### src/rtl/dp_ram_burst_reader_pkg.sv
// Shared definitions for the burst reader: FSM state encoding and skid FIFO sizing.
package dp_ram_burst_reader_pkg;

   typedef enum logic [1:0] {
      ST_IDLE   = 2'd0,
      ST_RUN    = 2'd1,
      ST_DRAIN  = 2'd2,
      ST_FINISH = 2'd3
   } reader_state_t;

   localparam int SKID_DEPTH = 2;
   localparam int SKID_PTR_W = $clog2(SKID_DEPTH);
   localparam int SKID_CNT_W = $clog2(SKID_DEPTH + 1);

endpackage

### src/rtl/stream_skid_fifo.sv
// Two-entry FIFO that soaks up RAM read data while the downstream stream is stalled.
module stream_skid_fifo
   import dp_ram_burst_reader_pkg::*;
#(
   parameter int WIDTH = 65
) (
   input  logic                  i_clk,
   input  logic                  i_rst_n,
   input  logic                  i_push,
   input  logic [WIDTH-1:0]      i_push_data,
   input  logic                  i_pop,
   output logic [WIDTH-1:0]      o_head_data,
   output logic [SKID_CNT_W-1:0] o_count,
   output logic                  o_full,
   output logic                  o_empty
);

   logic [WIDTH-1:0]      r_mem [SKID_DEPTH];
   logic [SKID_PTR_W-1:0] r_wr_ptr;
   logic [SKID_PTR_W-1:0] r_rd_ptr;
   logic [SKID_CNT_W-1:0] r_count;
   logic                  w_pop;
   logic                  w_push;

   // A push onto a full FIFO is only legal when the head leaves in the same cycle.
   assign w_pop  = i_pop && !o_empty;
   assign w_push = i_push && (!o_full || w_pop);

   always_ff @(posedge i_clk or negedge i_rst_n) begin
      if (!i_rst_n) begin
         for (int i = 0; i < SKID_DEPTH; i++) begin
            r_mem[i] <= '0;
         end
         r_wr_ptr <= '0;
         r_rd_ptr <= '0;
         r_count  <= '0;
      end else begin
         if (w_push) begin
            r_mem[r_wr_ptr] <= i_push_data;
            r_wr_ptr        <= r_wr_ptr + SKID_PTR_W'(1);
         end
         if (w_pop) begin
            r_rd_ptr <= r_rd_ptr + SKID_PTR_W'(1);
         end
         unique case ({w_push, w_pop})
            2'b10:   r_count <= r_count + SKID_CNT_W'(1);
            2'b01:   r_count <= r_count - SKID_CNT_W'(1);
            default: r_count <= r_count;
         endcase
      end
   end

   assign o_head_data = r_mem[r_rd_ptr];
   assign o_count     = r_count;
   assign o_full      = (r_count == SKID_CNT_W'(SKID_DEPTH));
   assign o_empty     = (r_count == '0);

endmodule

### src/rtl/dp_ram_burst_reader.sv
// Burst read master for the dual-port block RAM: issues port-B reads under a credit
// limit and streams the returned words out as valid/ready with a last marker.
module dp_ram_burst_reader
   import dp_ram_burst_reader_pkg::*;
#(
   parameter int RAM_DEPTH  = 16,
   parameter int ADDR_WIDTH = $clog2(RAM_DEPTH),
   parameter int DATA_WIDTH = 64,
   parameter int LEN_WIDTH  = ADDR_WIDTH + 1
) (
   input  logic                  i_clk,
   input  logic                  i_rst_n,
   input  logic                  i_cmd_valid,
   output logic                  o_cmd_ready,
   input  logic [ADDR_WIDTH-1:0] i_cmd_addr,
   input  logic [LEN_WIDTH-1:0]  i_cmd_len,
   output logic                  o_ram_enb,
   output logic [ADDR_WIDTH-1:0] o_ram_addrb,
   input  logic [DATA_WIDTH-1:0] i_ram_dob,
   output logic                  o_out_valid,
   input  logic                  i_out_ready,
   output logic [DATA_WIDTH-1:0] o_out_data,
   output logic                  o_out_last,
   output logic                  o_busy,
   output logic                  o_done
);

   reader_state_t         r_state;
   reader_state_t         w_next_state;
   logic [ADDR_WIDTH-1:0] r_addr;
   logic [ADDR_WIDTH-1:0] w_next_addr;
   logic [LEN_WIDTH-1:0]  r_len;
   logic [LEN_WIDTH-1:0]  r_issued;
   logic                  r_inflight;
   logic                  r_inflight_last;
   logic                  w_issue;
   logic                  w_last_issue;
   logic                  w_pop;
   logic                  w_out_valid;
   logic                  w_fifo_full;
   logic                  w_fifo_empty;
   logic [SKID_CNT_W-1:0] w_fifo_count;
   logic [2:0]            w_occupancy;
   logic [DATA_WIDTH:0]   w_head;

   assign w_out_valid = !w_fifo_empty;
   assign w_pop       = w_out_valid && i_out_ready;

   // Never let FIFO plus in-flight exceed the skid depth, so captured data always has a slot.
   assign w_occupancy  = 3'(w_fifo_count) + 3'(r_inflight);
   assign w_issue      = (r_state == ST_RUN) && (r_issued < r_len) &&
                         (w_occupancy < (3'(SKID_DEPTH) + 3'(w_pop)));
   assign w_last_issue = w_issue && (r_issued == (r_len - LEN_WIDTH'(1)));

   // Explicit wrap compare keeps non-power-of-two depths correct.
   assign w_next_addr = (r_addr == ADDR_WIDTH'(RAM_DEPTH - 1)) ? '0
                                                                : r_addr + ADDR_WIDTH'(1);

   always_comb begin
      w_next_state = r_state;
      unique case (r_state)
         ST_IDLE: begin
            if (i_cmd_valid) begin
               w_next_state = (i_cmd_len == '0) ? ST_FINISH : ST_RUN;
            end
         end
         ST_RUN: begin
            if (w_last_issue) begin
               w_next_state = ST_DRAIN;
            end
         end
         ST_DRAIN: begin
            if (w_fifo_empty && !r_inflight) begin
               w_next_state = ST_FINISH;
            end
         end
         ST_FINISH: w_next_state = ST_IDLE;
         default:   w_next_state = ST_IDLE;
      endcase
   end

   always_ff @(posedge i_clk or negedge i_rst_n) begin
      if (!i_rst_n) begin
         r_state <= ST_IDLE;
      end else begin
         r_state <= w_next_state;
      end
   end

   always_ff @(posedge i_clk or negedge i_rst_n) begin
      if (!i_rst_n) begin
         r_addr          <= '0;
         r_len           <= '0;
         r_issued        <= '0;
         r_inflight      <= 1'b0;
         r_inflight_last <= 1'b0;
      end else begin
         if ((r_state == ST_IDLE) && i_cmd_valid) begin
            r_addr   <= i_cmd_addr;
            r_len    <= i_cmd_len;
            r_issued <= '0;
         end else if (w_issue) begin
            r_addr   <= w_next_addr;
            r_issued <= r_issued + LEN_WIDTH'(1);
         end
         r_inflight      <= w_issue;
         r_inflight_last <= w_last_issue;
      end
   end

   stream_skid_fifo #(
      .WIDTH (DATA_WIDTH + 1)
   ) u_skid_fifo (
      .i_clk       (i_clk),
      .i_rst_n     (i_rst_n),
      .i_push      (r_inflight),
      .i_push_data ({r_inflight_last, i_ram_dob}),
      .i_pop       (w_pop),
      .o_head_data (w_head),
      .o_count     (w_fifo_count),
      .o_full      (w_fifo_full),
      .o_empty     (w_fifo_empty)
   );

   assign o_cmd_ready = (r_state == ST_IDLE);
   assign o_ram_enb   = w_issue;
   assign o_ram_addrb = r_addr;
   assign o_out_valid = w_out_valid;
   assign o_out_data  = w_head[DATA_WIDTH-1:0];
   assign o_out_last  = w_head[DATA_WIDTH];
   assign o_busy      = (r_state == ST_RUN) || (r_state == ST_DRAIN);
   assign o_done      = (r_state == ST_FINISH);

endmodule

### config.mk
export PLATFORM = asap7
export DESIGN_NAME = dp_ram_burst_reader
export DESIGN_NICKNAME = d
export VERILOG_FILES = /design/src/rtl/dp_ram_burst_reader_pkg.sv /design/src/rtl/stream_skid_fifo.sv /design/src/rtl/dp_ram_burst_reader.sv
export SDC_FILE = /design/constraint.sdc
export NUM_CORES = 1
export LEC_CHECK = 0
export BUFFER_PORTS_ARGS = -buffer_cell BUFx2_ASAP7_75t_R
export CAP_MARGIN = 20
export CELL_PAD_IN_SITES_DETAIL_PLACEMENT = 1
export CELL_PAD_IN_SITES_GLOBAL_PLACEMENT = 2
export CORE_MARGIN = 1
export CORE_UTILIZATION = 38
export CORNER = TC
export DETAILED_ROUTE_END_ITERATION = 7
export PLACE_DENSITY_LB_ADDON = 0.1
export SLEW_MARGIN = 20
export SYNTH_ARGS = -nofsm -noshare
export SYNTH_HDL_FRONTEND = slang
export SYNTH_SLANG_ARGS = --single-unit
export TNS_END_PERCENT = 1
### constraint.sdc
# times in ps, capacitances in fF
create_clock -name i_clk -period 360 [get_ports i_clk]
set_input_delay 18 -clock i_clk [delete_from_list [all_inputs] [get_ports i_clk]]
set_output_delay 18 -clock i_clk [all_outputs]
set_load 1 [all_outputs]
Yosys cells after proc, flatten, opt, wreduce, memory -nomap -nowiden:

Cells that the tools add are included.

* output and inout bits: 74
* bits in registers: 152
* input bits: 77
* word-level logic and storage cells: 75

* reductions and logical operators: 20
* bitwise logic cells: 2
* equality and inequality tests: 11
* $add $sub $neg: 9
* order comparisons: 5
* multiplexer cells: 17

Operators by type and width (number)
* 65-bit 2-to-1 mux: 4
* 130-bit bitwise mux: 1
* 65-bit demux with 1-bit select: 1
* 4-bit 2-to-1 mux: 3
* 5-bit 2-to-1 mux: 2
* 1-bit logical AND: 9
* 2-bit == test (second input constant): 4
* 2-bit 2-to-1 mux: 4
* 2-bit case mux with 4 select lines: 1
* 2-bit != test (second input constant): 3
* 5-bit by 1-bit adder with 5-bit output (second input constant): 1
* 5-bit == test: 1
* 5-bit logical NOT: 1
* 5-bit < comparator: 1
* 5-bit by 1-bit subtractor with 5-bit output (second input constant): 1
* 4-bit by 1-bit adder with 4-bit output (second input constant): 1
* 2-bit by 1-bit == test with 1-bit output (second input constant): 2
* 4-bit == test (second input constant): 1
* 2-bit greater-or-equal comparator (second input constant): 2
* 2-bit logical NOT: 2
* 1-bit NOT with 2-bit output: 2
* 2-bit case mux with 2 select lines: 1
* 2-bit nonzero test: 2
* 2-bit by 1-bit adder with 3-bit output: 1
* 9 further kinds: 13

Longest topological paths before layout:

Gate-level depths: netlist (run 1).

* word-level depth: 9
* depth in mapped cells: 8

Modules after synthesis:

A second synthesis (run 1) with hierarchy kept.

* cell total of the unflattened synthesis: 792
* area total of the unflattened synthesis: 113.957 µm²

Modules (own cells, without submodules)
* stream_skid_fifo: area each 97.278 µm², seq. area each 50.797 µm², instances 1, cells each 666
* dp_ram_burst_reader: area each 16.680 µm², seq. area each 6.823 µm², instances 1, cells each 126

Worst setup path after synthesis (run 1):

No wires, ideal clock.

* kind: flip-flop to flip-flop
* from: register u_skid_fifo.r_count[0], in the netlist u_skid_fifo.o_count[0]
* to: register u_skid_fifo.r_mem[100] in the netlist's numbering
* path slack: 95.7 ps
* library setup time: 18.7 ps
* arrival: 245.6 ps
* required time: 341.3 ps
* cell stages (with the launch flop): 8
* period minus slack after synthesis: 264.3 ps
* buffers on the path: 3
* path through: DFFASRHQNx1 > INVx1 > OA31x2 > AND2x2 > BUFx6f > BUFx12f > BUFx6f > AO21x2

* cells in the longest elaborated chain, start to end: 6
* elaborated cells on any way between the ends: 8
* classes of those cells: eq/ne: 1; reduce/logical: 7

RTL lines
* start, declared: line stream_skid_fifo.sv:21 `logic [SKID_CNT_W-1:0] r_count;`
* start signal, assigned: line stream_skid_fifo.sv:46 `2'b10: r_count <= r_count + SKID_CNT_W'(1);`
* start signal, assigned: line stream_skid_fifo.sv:47 `2'b01: r_count <= r_count - SKID_CNT_W'(1);`
* start signal, assigned: line stream_skid_fifo.sv:48 `default: r_count <= r_count;`
* 2-bit logical NOT: line stream_skid_fifo.sv:56 `assign o_empty = (r_count == '0);`
* 1-bit logical NOT: line stream_skid_fifo.sv:26, dp_ram_burst_reader.sv:46
* 1-bit logical AND: line dp_ram_burst_reader.sv:47 `assign w_pop = w_out_valid && i_out_ready;`
* 1-bit logical AND: line stream_skid_fifo.sv:26 `assign w_pop = i_pop && !o_empty;`
* 1-bit logical OR *: line stream_skid_fifo.sv:27 `assign w_push = i_push && (!o_full || w_pop);`
* 1-bit logical AND *: line stream_skid_fifo.sv:27
* end signal, assigned by index: line stream_skid_fifo.sv:39 `r_mem[r_wr_ptr] <= i_push_data;`
* end, declared: line stream_skid_fifo.sv:18 `logic [WIDTH-1:0] r_mem [SKID_DEPTH];`

Mark *: on every way between the ends. The rest lies on a longest branch, timed or not.
A chain may end at the register's enable or synchronous reset.

Worst setup path in the final report (run 1):

* from: register r_inflight
* to: output port o_ram_enb

* cells in the longest elaborated chain, start to end: 3

RTL lines
* start, declared: line dp_ram_burst_reader.sv:34 `logic r_inflight;`
* start signal, assigned: line dp_ram_burst_reader.sv:106 `r_inflight <= w_issue;`
* 2-bit by 1-bit adder with 3-bit output: line dp_ram_burst_reader.sv:50 `assign w_occupancy = 3'(w_fifo_count) + 3'(r_inflight);`
* 3-bit < comparator: line dp_ram_burst_reader.sv:52 `(w_occupancy < (3'(SKID_DEPTH) + 3'(w_pop)));`
* 1-bit logical AND: line dp_ram_burst_reader.sv:51 `assign w_issue = (r_state == ST_RUN) && (r_issued < r_len) &&`
* end, declared: line dp_ram_burst_reader.sv:17 `output logic o_ram_enb,`

No other way between the ends.

==> results of run 1 <==
==> cell type report <==
cell class	instances	area [um2]
fillers	2223	141
clock buffers	22	4.27
clock inverters	10	1.43
tie cells	152	6.65
repair buffers	455	34.1
well taps	128	3.73
multi-input cells	496	48.9
inverters	86	3.79
flip-flops and latches	152	57.6
==> logic make-up after synthesis <==
kind of cell / after synthesis / share of synthesized area [%]
AOI/OAI and AO/OA: 302 / 26.7
and+or+nand+nor: 183 / 14.0
DFF: 152 / 49.7
buffers and inverters: 146 / 8.08
xor gates and xnor gates: 11 / 1.52
other: 1 / 0.0377
==> worst max-delay path by stage <==
| stage | cells after the start | from | endpoint |
|---|---|---|---|
| 5_1_grt | 5 | r_inflight | o_ram_enb |
| 3_5_place_dp | 6 | r_inflight | u_skid_fifo.r_mem[101] |
| 6_report | 5 | r_inflight | o_ram_enb |
| 4_1_cts | 5 | u_skid_fifo.o_count[1] | o_ram_enb |
| 3_3_place_gp | 6 | r_inflight | u_skid_fifo.r_mem[129] |
| 2_1_floorplan | 7 | u_skid_fifo.o_count[0] | u_skid_fifo.r_mem[100] |
==> power breakdown <==
group / switching [mW] / internal [mW] / total [mW]
sequential: 0.00129 / 0.344 / 0.345
combinational: 0.117 / 0.131 / 0.248
clock: 0.214 / 0.259 / 0.473
==> per-stage QoR <==
stage	power, mW	util, %	instance area, um2
2_1_floorplan	0.473	-	123
3_3_place_gp	0.565	44.2	133
3_5_place_dp	0.564	44.2	133
4_1_cts	1.07	52.0	157
5_1_grt	1.10	53.3	161
6_report	1.07	53.3	161
==> cell usage after synthesis, types with 2 or more instances <==
cell,count,area [um2]
AO21x2,40,4.08
BUFx3,4,0.350
AND3x1,6,0.525
NAND2x1,74,6.47
OA211x2,5,0.583
DFFASRHQNx1,152,57.6
NOR2x1,70,6.12
OA31x2,4,0.875
OR3x1,7,0.612
AOI22x1,2,0.292
AO31x2,2,0.467
BUFx4f,4,0.467
OR4x1,4,0.408
AO22x1,3,0.394
XOR2x2,4,0.642
OA21x2,137,14.0
INVx1,85,3.72
AND4x1,3,0.306
AO21x1,99,8.66
OR2x2,3,0.262
OAI21x1,2,0.233
BUFx6f,11,1.60
AND2x2,12,1.05
BUFx2,40,2.92
XNOR2x2,7,1.12
==> critical path, cell delays in order, from the launching register on <==
cell         delay [ps]
DFFASRHQNx1          89
OA21x2               39
OR2x2                22
AND3x2               39
AND2x2               31
BUFx2                22
==> flip-flops by register name, indices dropped and copies added (netlist names) <==
name	flops
o_ram_addrb	4
r_inflight	1
r_inflight_last	1
r_issued	5
r_len	5
r_state	2
u_skid_fifo.o_count	2
u_skid_fifo.r_mem	130
u_skid_fifo.r_rd_ptr	1
u_skid_fifo.r_wr_ptr	1
==> per-layer routing <==
layer | global-route usage [%] | vias to the layer above | part of all wire, % | routed length [um]
M3 | 17.7 | 374 | 48 | 1340
M2 | 21.2 | 5171 | 42 | 1170
M6 | 0 | 0 | 0 | 0
M7 | 0 | - | 0 | 0
M5 | 2.52 | 0 | 3.3 | 91
M4 | 2.50 | 96 | 6.3 | 175
M1 | - | 3594 | - | -
==> timing repair <==
action,CTS,global route
endpoints found under the hold margin,169,36
resized for setup,0,0
setup buffers,0,3
endpoints found under the setup margin,0,1
hold buffers,244,47
==> results.yml, run 1 <==
critical_path:
  cp_max_fo: 8
  r2r_start: "r_inflight"
  critPathRequiredTime_ps: 342
  critPathCaptureType: "output pin"
  crit_type: "flip-flop to output pin"
  worstPathArrival_ps: 330
  r2r_setup_slack_ps: 33
  critical_path.startpoint_type: "flip-flop"
  rr_worst_depth: 7
  worstReg2RegEnd: "u_skid_fifo.r_mem[82]"
timing:
  hold_slack_ps: 3.97
  period_minus_slack_ps: 348
  relSlewSlack_pct: 50.7
  maxSlewViolCount: 0
  setup_viol: 0
  fmax_mhz: 2870
  clock_skew_ps: 5.59
  hold_violations: 0
  min_period_over_period_pct: 96.7
  tns_ps: 0
  setup_ws_ps: 11.9
  worstMarginPinSlew_ps: 158
floorplan:
  rows: 64
  dieArea_um2: 379
  io_pins: 151
  start_util_pct: 38.5
  die_x_um: 19.5
  die_h_um: 19.5
  core-area_um2: 301
grt:
  grt_pass1_wl_mm: 4.41
  grt_usage_pct: 8.96
  grt_pass1_vias: 8860
  grt_max_degree: 127
  grt-ovfl-total: 0
route:
  vias_per_cell: 6.15
  drt_pass1_iterations: 3
  vias: 9235
  wl_per_cell_um: 1.85
  wl_mm: 2.77
  postRouteAntennaNets: 0
  drt_iter0_markers: 213
  drc: 0
clock_network:
  clock_sinks: 152
  insertion_delay_ps: 85
  cts_made_buffers: 17
  clk_pin_slew_ps: 17
  clockBufferDepth: 2
  cts_tree: "done"
  clockRootBuffer: "BUFx4"
  htree_num_levels: 4
logic_synthesis:
  synthCells: 795
  avgSynthCellArea_um2: 0.146
  netlist_area_um2: 116
  ys_async_sr_fraction_pct: 100
  ys_warn_count: 1
  synth_seq_cells: 152
  synth.distinct_cells: 40
  ys_seq_area_share_pct: 49.7
  synth_top_flop_cell: "DFFASRHQNx1"
power_and_ir_drop:
  power_density_nw_per_um2: 6640
  power_leakage_nw: 141
  vdd_drop_max_uv: 2700
layout:
  syn2layout_area_growth_pct: 38.4
  final_common_cell: "BUFx2"
  instances_no_fill: 1501
  final_cell_mix: "440 x BUFx2, 152 x DFFASRHQNx1, 152 x TIEHIx1"
  antennaDiodeCount: 0
  drive_gt1_share_pct: 51.5
  fin_nets: 1437
job:
  cap_violations: 0
min_path:
  hold_end: "r_state[1]"
  hold_start: "i_cmd_valid"
  holdPathStages: 6
  holdCritPathClass: "input pin to flip-flop"
outcome:
  status: "finished, final reports clean"
placement:
  io_buffer_count: 150
  post-place-ws_ps: 61.9
  gp_congestion: 0.522
  dp_cells: 1175
  hpwlAfterDp_mm: 1.67
(Power assumes the default switching activity.)
==> run 2: changes to the inputs <==
==> constraint.sdc (replaced) <==
# times in ps, capacitances in fF
create_clock -name i_clk -period 360 [get_ports i_clk]
set_input_delay 18 -clock i_clk [delete_from_list [all_inputs] [get_ports i_clk]]
set_output_delay 18 -clock i_clk [all_outputs]
set_load 2 [all_outputs]
==> results.yml, run 2 (synthesis gave the netlist of run 1 again) <==
outcome:
  status: "finished, final reports clean"
power_and_ir_drop:
  sw_frac_of_total_pct: 31.8
  power_density_nw_per_um2: 6680
  seqPwrFrac_pct: 32.3
  power_leakage_nw: 140
  switching_power_uw: 341
  power_mw: 1.07
  pwr-share-clk_pct: 42.5
  internal-power_uw: 729
  comb_power_share_pct: 25.3
  vdd_drop_max_uv: 2610
clock_network:
  clk_pin_slew_ps: 17
  htree_num_levels: 4
  clockRootBuffer: "BUFx4"
  clockBufferDepth: 2
  cts_tree: "done"
  cts_made_buffers: 17
  insertion_delay_ps: 85
  clock_sinks: 152
layout:
  multiInputGateArea_um2: 48.9
  final_util_pct: 53.1
  antennaDiodeCount: 0
  design_area_um2: 160
  regArea_um2: 57.6
  final_cell_mix: "439 x BUFx2, 152 x DFFASRHQNx1, 152 x TIEHIx1"
  num-fill-cells: 2233
  reg_top3: "u_skid_fifo.r_mem (130), r_issued (5), r_len (5)"
  top_register: "u_skid_fifo.r_mem"
  largest_reg_flops: 130
  final_common_cell: "BUFx2"
  syn2layout_area_growth_pct: 38.0
  drive_gt1_share_pct: 51.6
  fin_nets: 1441
timing:
  hold_slack_ps: 6.26
  setup_viol: 0
  min_period_over_period_pct: 95.2
  fmax_mhz: 2920
  tns_ps: 0
  clock_skew_ps: 5.87
  period_minus_slack_ps: 343
  hold_violations: 0
  maxSlewViolCount: 0
  worstMarginPinSlew_ps: 145
  relSlewSlack_pct: 54.7
  rsz0062_at_grt: "no"
grt:
  grt_usage_pct: 8.85
  busiest_layer: "M2"
  grt-ovfl-total: 0
  grtUsagem4_pct: 2.26
  grt_pass1_vias: 9005
  grt_pass1_wl_mm: 4.38
  gr-usage-m2_pct: 20.7
  grt_max_degree: 87
  grtUsagem3_pct: 17.9
route:
  drt_iter0_markers: 127
  postRouteAntennaNets: 0
  vias: 9235
  wl_per_cell_um: 1.84
  vias_per_cell: 6.14
  drt_pass1_iterations: 4
  wl_m3_mm: 1.34
  wl_m4_um: 182
  wl_mm: 2.77
  wl_m2_mm: 1.16
  drc: 0
floorplan:
  start_util_pct: 38.5
  core-area_um2: 301
  io_pins: 151
  rows: 64
  die_x_um: 19.5
  dieArea_um2: 379
  die_h_um: 19.5
placement:
  hpwlAfterDp_mm: 1.65
  io_buffer_count: 150
  placed_area_um2: 133
  gp_congestion: 0.535
critical_path:
  worstPathArrival_ps: 325
  cp_max_fo: 6
  critical_path.startpoint_type: "flip-flop"
  r2r_setup_slack_ps: 19
  critPathCaptureType: "output pin"
  critPathRequiredTime_ps: 342
  crit_type: "flip-flop to output pin"
min_path:
  holdCritPathClass: "input pin to flip-flop"
job:
  cap_violations: 0
-- run 2: cell count changes in the layout (fill, tap and decap cells not counted), sizes merged --
cell,previous run,this run
CKINVDC,2,0
BUF,477,481
-- run 2: worst max-delay path, stage by stage (launching register included) --
cell,delay (ps)
DFFASRHQNx1,82
INVx1,30
OA211x2,32
AND3x2,39
AND2x2,31
BUFx2,24
-- run 2: path summary, 6_finish.rpt --
kind	to	from	depth (start not counted)
max	o_ram_enb	r_state[0]	5
min	r_state[1]	i_cmd_len[2]	6
max reg2reg	u_skid_fifo.r_mem[8]	u_skid_fifo.o_count[0]	7
min reg2reg	u_skid_fifo.r_mem[64]	r_inflight_last	2
max in group asynchronous	u_skid_fifo.r_mem[9]	i_rst_n	5
min in group asynchronous	r_issued[4]	i_rst_n	5
-- run 2: layer usage --
metal	up-vias	part of all wire, %
M3	388	48
M1	3600	-
M7	-	0
M6	0	0
M2	5160	42
M4	87	6.6
M5	0	3.0
-- run 2: power by group through the flow --
stage / clock network [mW] / registers (mW) / logic, mW
floorplan: 0 / 0.354 / 0.139
CTS: 0.460 / 0.346 / 0.264
global route: 0.476 / 0.345 / 0.285
finish: 0.454 / 0.345 / 0.270
global placement: 0 / 0.354 / 0.232
detailed placement: 0 / 0.354 / 0.232
-- run 2: metrics by stage --
step,instances,setup slack (ps)
6_report,1503,17.3
2_1_floorplan,946,95.7
4_1_cts,1450,8.06
3_5_place_dp,1178,40.2
3_3_place_gp,1178,43.4
5_1_grt,1503,1.56
-- run 2: layout make-up --
| type | instances | area share, % |
|---|---|---|
| Tap cell | 128 | 2.33 |
| Clock inverter | 8 | 0.474 |
| Multi-Input combinational cell | 496 | 30.6 |
| Sequential cell | 152 | 36.0 |
| Timing Repair Buffer | 459 | 21.5 |
| Clock buffer | 22 | 2.64 |
| Tie cell | 152 | 4.15 |
| Inverter | 86 | 2.37 |
-- run 2: what timing repair did --
item,CTS,global route
endpoints found under the hold margin,206,93
hold buffers,242,48
setup buffers,0,5
setup endpoints to repair,0,1
gates resized for setup,0,0
==> run 3: changes to the inputs <==
--- a/config.mk
+++ b/config.mk
@@ -13,7 +13,7 @@
 export CORE_UTILIZATION = 38
 export CORNER = TC
 export DETAILED_ROUTE_END_ITERATION = 7
-export PLACE_DENSITY_LB_ADDON = 0.1
+export PLACE_DENSITY = 0.91
 export SLEW_MARGIN = 20
 export SYNTH_ARGS = -nofsm -noshare
 export SYNTH_HDL_FRONTEND = slang
==> results.yml, run 3 (synthesis gave the netlist of run 1 again) <==
layout:
  largest_reg_flops: 130
  final_common_cell: "BUFx2"
  reg_top3: "u_skid_fifo.r_mem (130), r_issued (5), r_len (5)"
  top_register: "u_skid_fifo.r_mem"
  fin_nets: 1442
  syn2layout_area_growth_pct: 38.2
  antennaDiodeCount: 0
  instances_no_fill: 1506
  drive_gt1_share_pct: 51.7
  final_cell_mix: "440 x BUFx2, 152 x DFFASRHQNx1, 152 x TIEHIx1"
power_and_ir_drop:
  seqPwrFrac_pct: 32.0
  switching_power_uw: 339
  power_mw: 1.08
  pwr-share-clk_pct: 42.9
  internal-power_uw: 739
  power_density_nw_per_um2: 6730
  comb_power_share_pct: 25.1
  vdd_drop_max_uv: 3050
  power_leakage_nw: 141
  sw_frac_of_total_pct: 31.4
route:
  drt_pass1_iterations: 3
  vias: 9490
  vias_per_cell: 6.30
  wl_mm: 2.97
  wl_per_cell_um: 1.97
  postRouteAntennaNets: 0
  drt_iter0_markers: 210
  drc: 0
timing:
  relSlewSlack_pct: 56.2
  maxSlewViolCount: 0
  setup_ws_ps: 15.7
  hold_violations: 0
  clock_skew_ps: 5.57
  worstMarginPinSlew_ps: 140
  hold_slack_ps: 5.36
  period_minus_slack_ps: 344
  tns_ps: 0
  min_period_over_period_pct: 95.6
  rsz0062_at_grt: "no"
  setup_viol: 0
  fmax_mhz: 2900
placement:
  io_buffer_count: 150
  post-place-ws_ps: 42.6
  dp_cells: 1180
  hpwlAfterDp_mm: 1.72
  gp_congestion: 0.536
clock_network:
  htree_num_levels: 4
  cts_made_buffers: 17
  clockRootBuffer: "BUFx4"
  clock_sinks: 152
  cts_tree: "done"
  clk_pin_slew_ps: 17
  clockBufferDepth: 2
  insertion_delay_ps: 85
grt:
  grt_max_degree: 85
  grt_usage_pct: 9.24
  busiest_layer: "M2"
  grt_pass1_wl_mm: 4.54
  grt_pass1_vias: 9232
  grt-ovfl-total: 0
  grtUsagem3_pct: 20.0
  gr-usage-m2_pct: 20.2
  grtUsagem4_pct: 2.46
critical_path:
  critPathCaptureType: "output pin"
  crit_type: "flip-flop to output pin"
  critical_path.startpoint_type: "flip-flop"
  cp_max_fo: 6
  critPathRequiredTime_ps: 342
  worstPathArrival_ps: 326
floorplan:
  rows: 64
  start_util_pct: 38.5
  die_h_um: 19.5
  die_x_um: 19.5
  dieArea_um2: 379
  io_pins: 151
  core-area_um2: 301
min_path:
  holdCritPathClass: "input pin to flip-flop"
job:
  cap_violations: 0
outcome:
  status: "finished, final reports clean"
==> run 3: changes by cell type in the layout (fill, tap and decap cells not counted) <==
cell,before,now
BUFx3,13,12
INVx5,1,0
INVx4,4,5
BUFx6f,4,6
BUFx2,439,440
INVx3,1,4
INVx6,2,0
==> run 3: area by class of cell <==
type	count	area (um2)
clock buffer	23	4.43
inverter	86	3.79
tie	152	6.65
timing repair buffer	460	34.4
multi-input combinational	496	48.9
sequential	152	57.6
tap	128	3.73
clock inverter	9	0.729
fill	2151	141
==> run 3: power groups by stage <==
| stage | Clock (mW) | Sequential, mW | Combinational, mW |
|---|---|---|---|
| CTS | 0.469 | 0.346 | 0.264 |
| floorplan | 0 | 0.354 | 0.139 |
| global placement | 0 | 0.354 | 0.230 |
| detailed placement | 0 | 0.354 | 0.230 |
| global route | 0.485 | 0.345 | 0.284 |
| finish | 0.462 | 0.345 | 0.270 |
==> run 3: worst max-delay path, cell delays in order (launching register included) <==
cell and delay [ps]:
DFFASRHQNx1 85, INVx1 30, OA211x2 33, AND3x2 39, AND2x2 30, BUFx2 23
==> run 3: worst paths after layout <==
kind / start / to / slack [ps] / cells past startpoint
max in group asynchronous: i_rst_n / u_skid_fifo.r_mem[56] / 287 / 5
max reg2reg: u_skid_fifo.o_count[0] / u_skid_fifo.r_mem[117] / 28 / 7
min: i_out_ready / u_skid_fifo.o_count[1] / 5 / 4
min reg2reg: r_inflight_last / u_skid_fifo.r_mem[64] / 69 / 2
min in group asynchronous: i_rst_n / u_skid_fifo.r_mem[93] / 9 / 5
max: r_state[0] / o_ram_enb / 16 / 5
==> run 3: metal layers <==
metal / up-vias / wire length [um]
M6: 0 / 0
M2: 5272 / 1090
M4: 86 / 248
M3: 528 / 1550
M5: 0 / 78
M1: 3604 / -
M7: - / 0
==> run 3: stage by stage <==
step	instance area (um2)	util, %
2_1_floorplan	123	-
3_3_place_gp	134	44.3
3_5_place_dp	134	44.3
4_1_cts	157	52.0
5_1_grt	160	53.2
6_report	160	53.2
==> run 3: repair_timing <==
action                                 CTS  global route
setup endpoints to repair                0             1
setup buffers                            0             3
hold buffers                           245            46
endpoints found under the hold margin  201           137
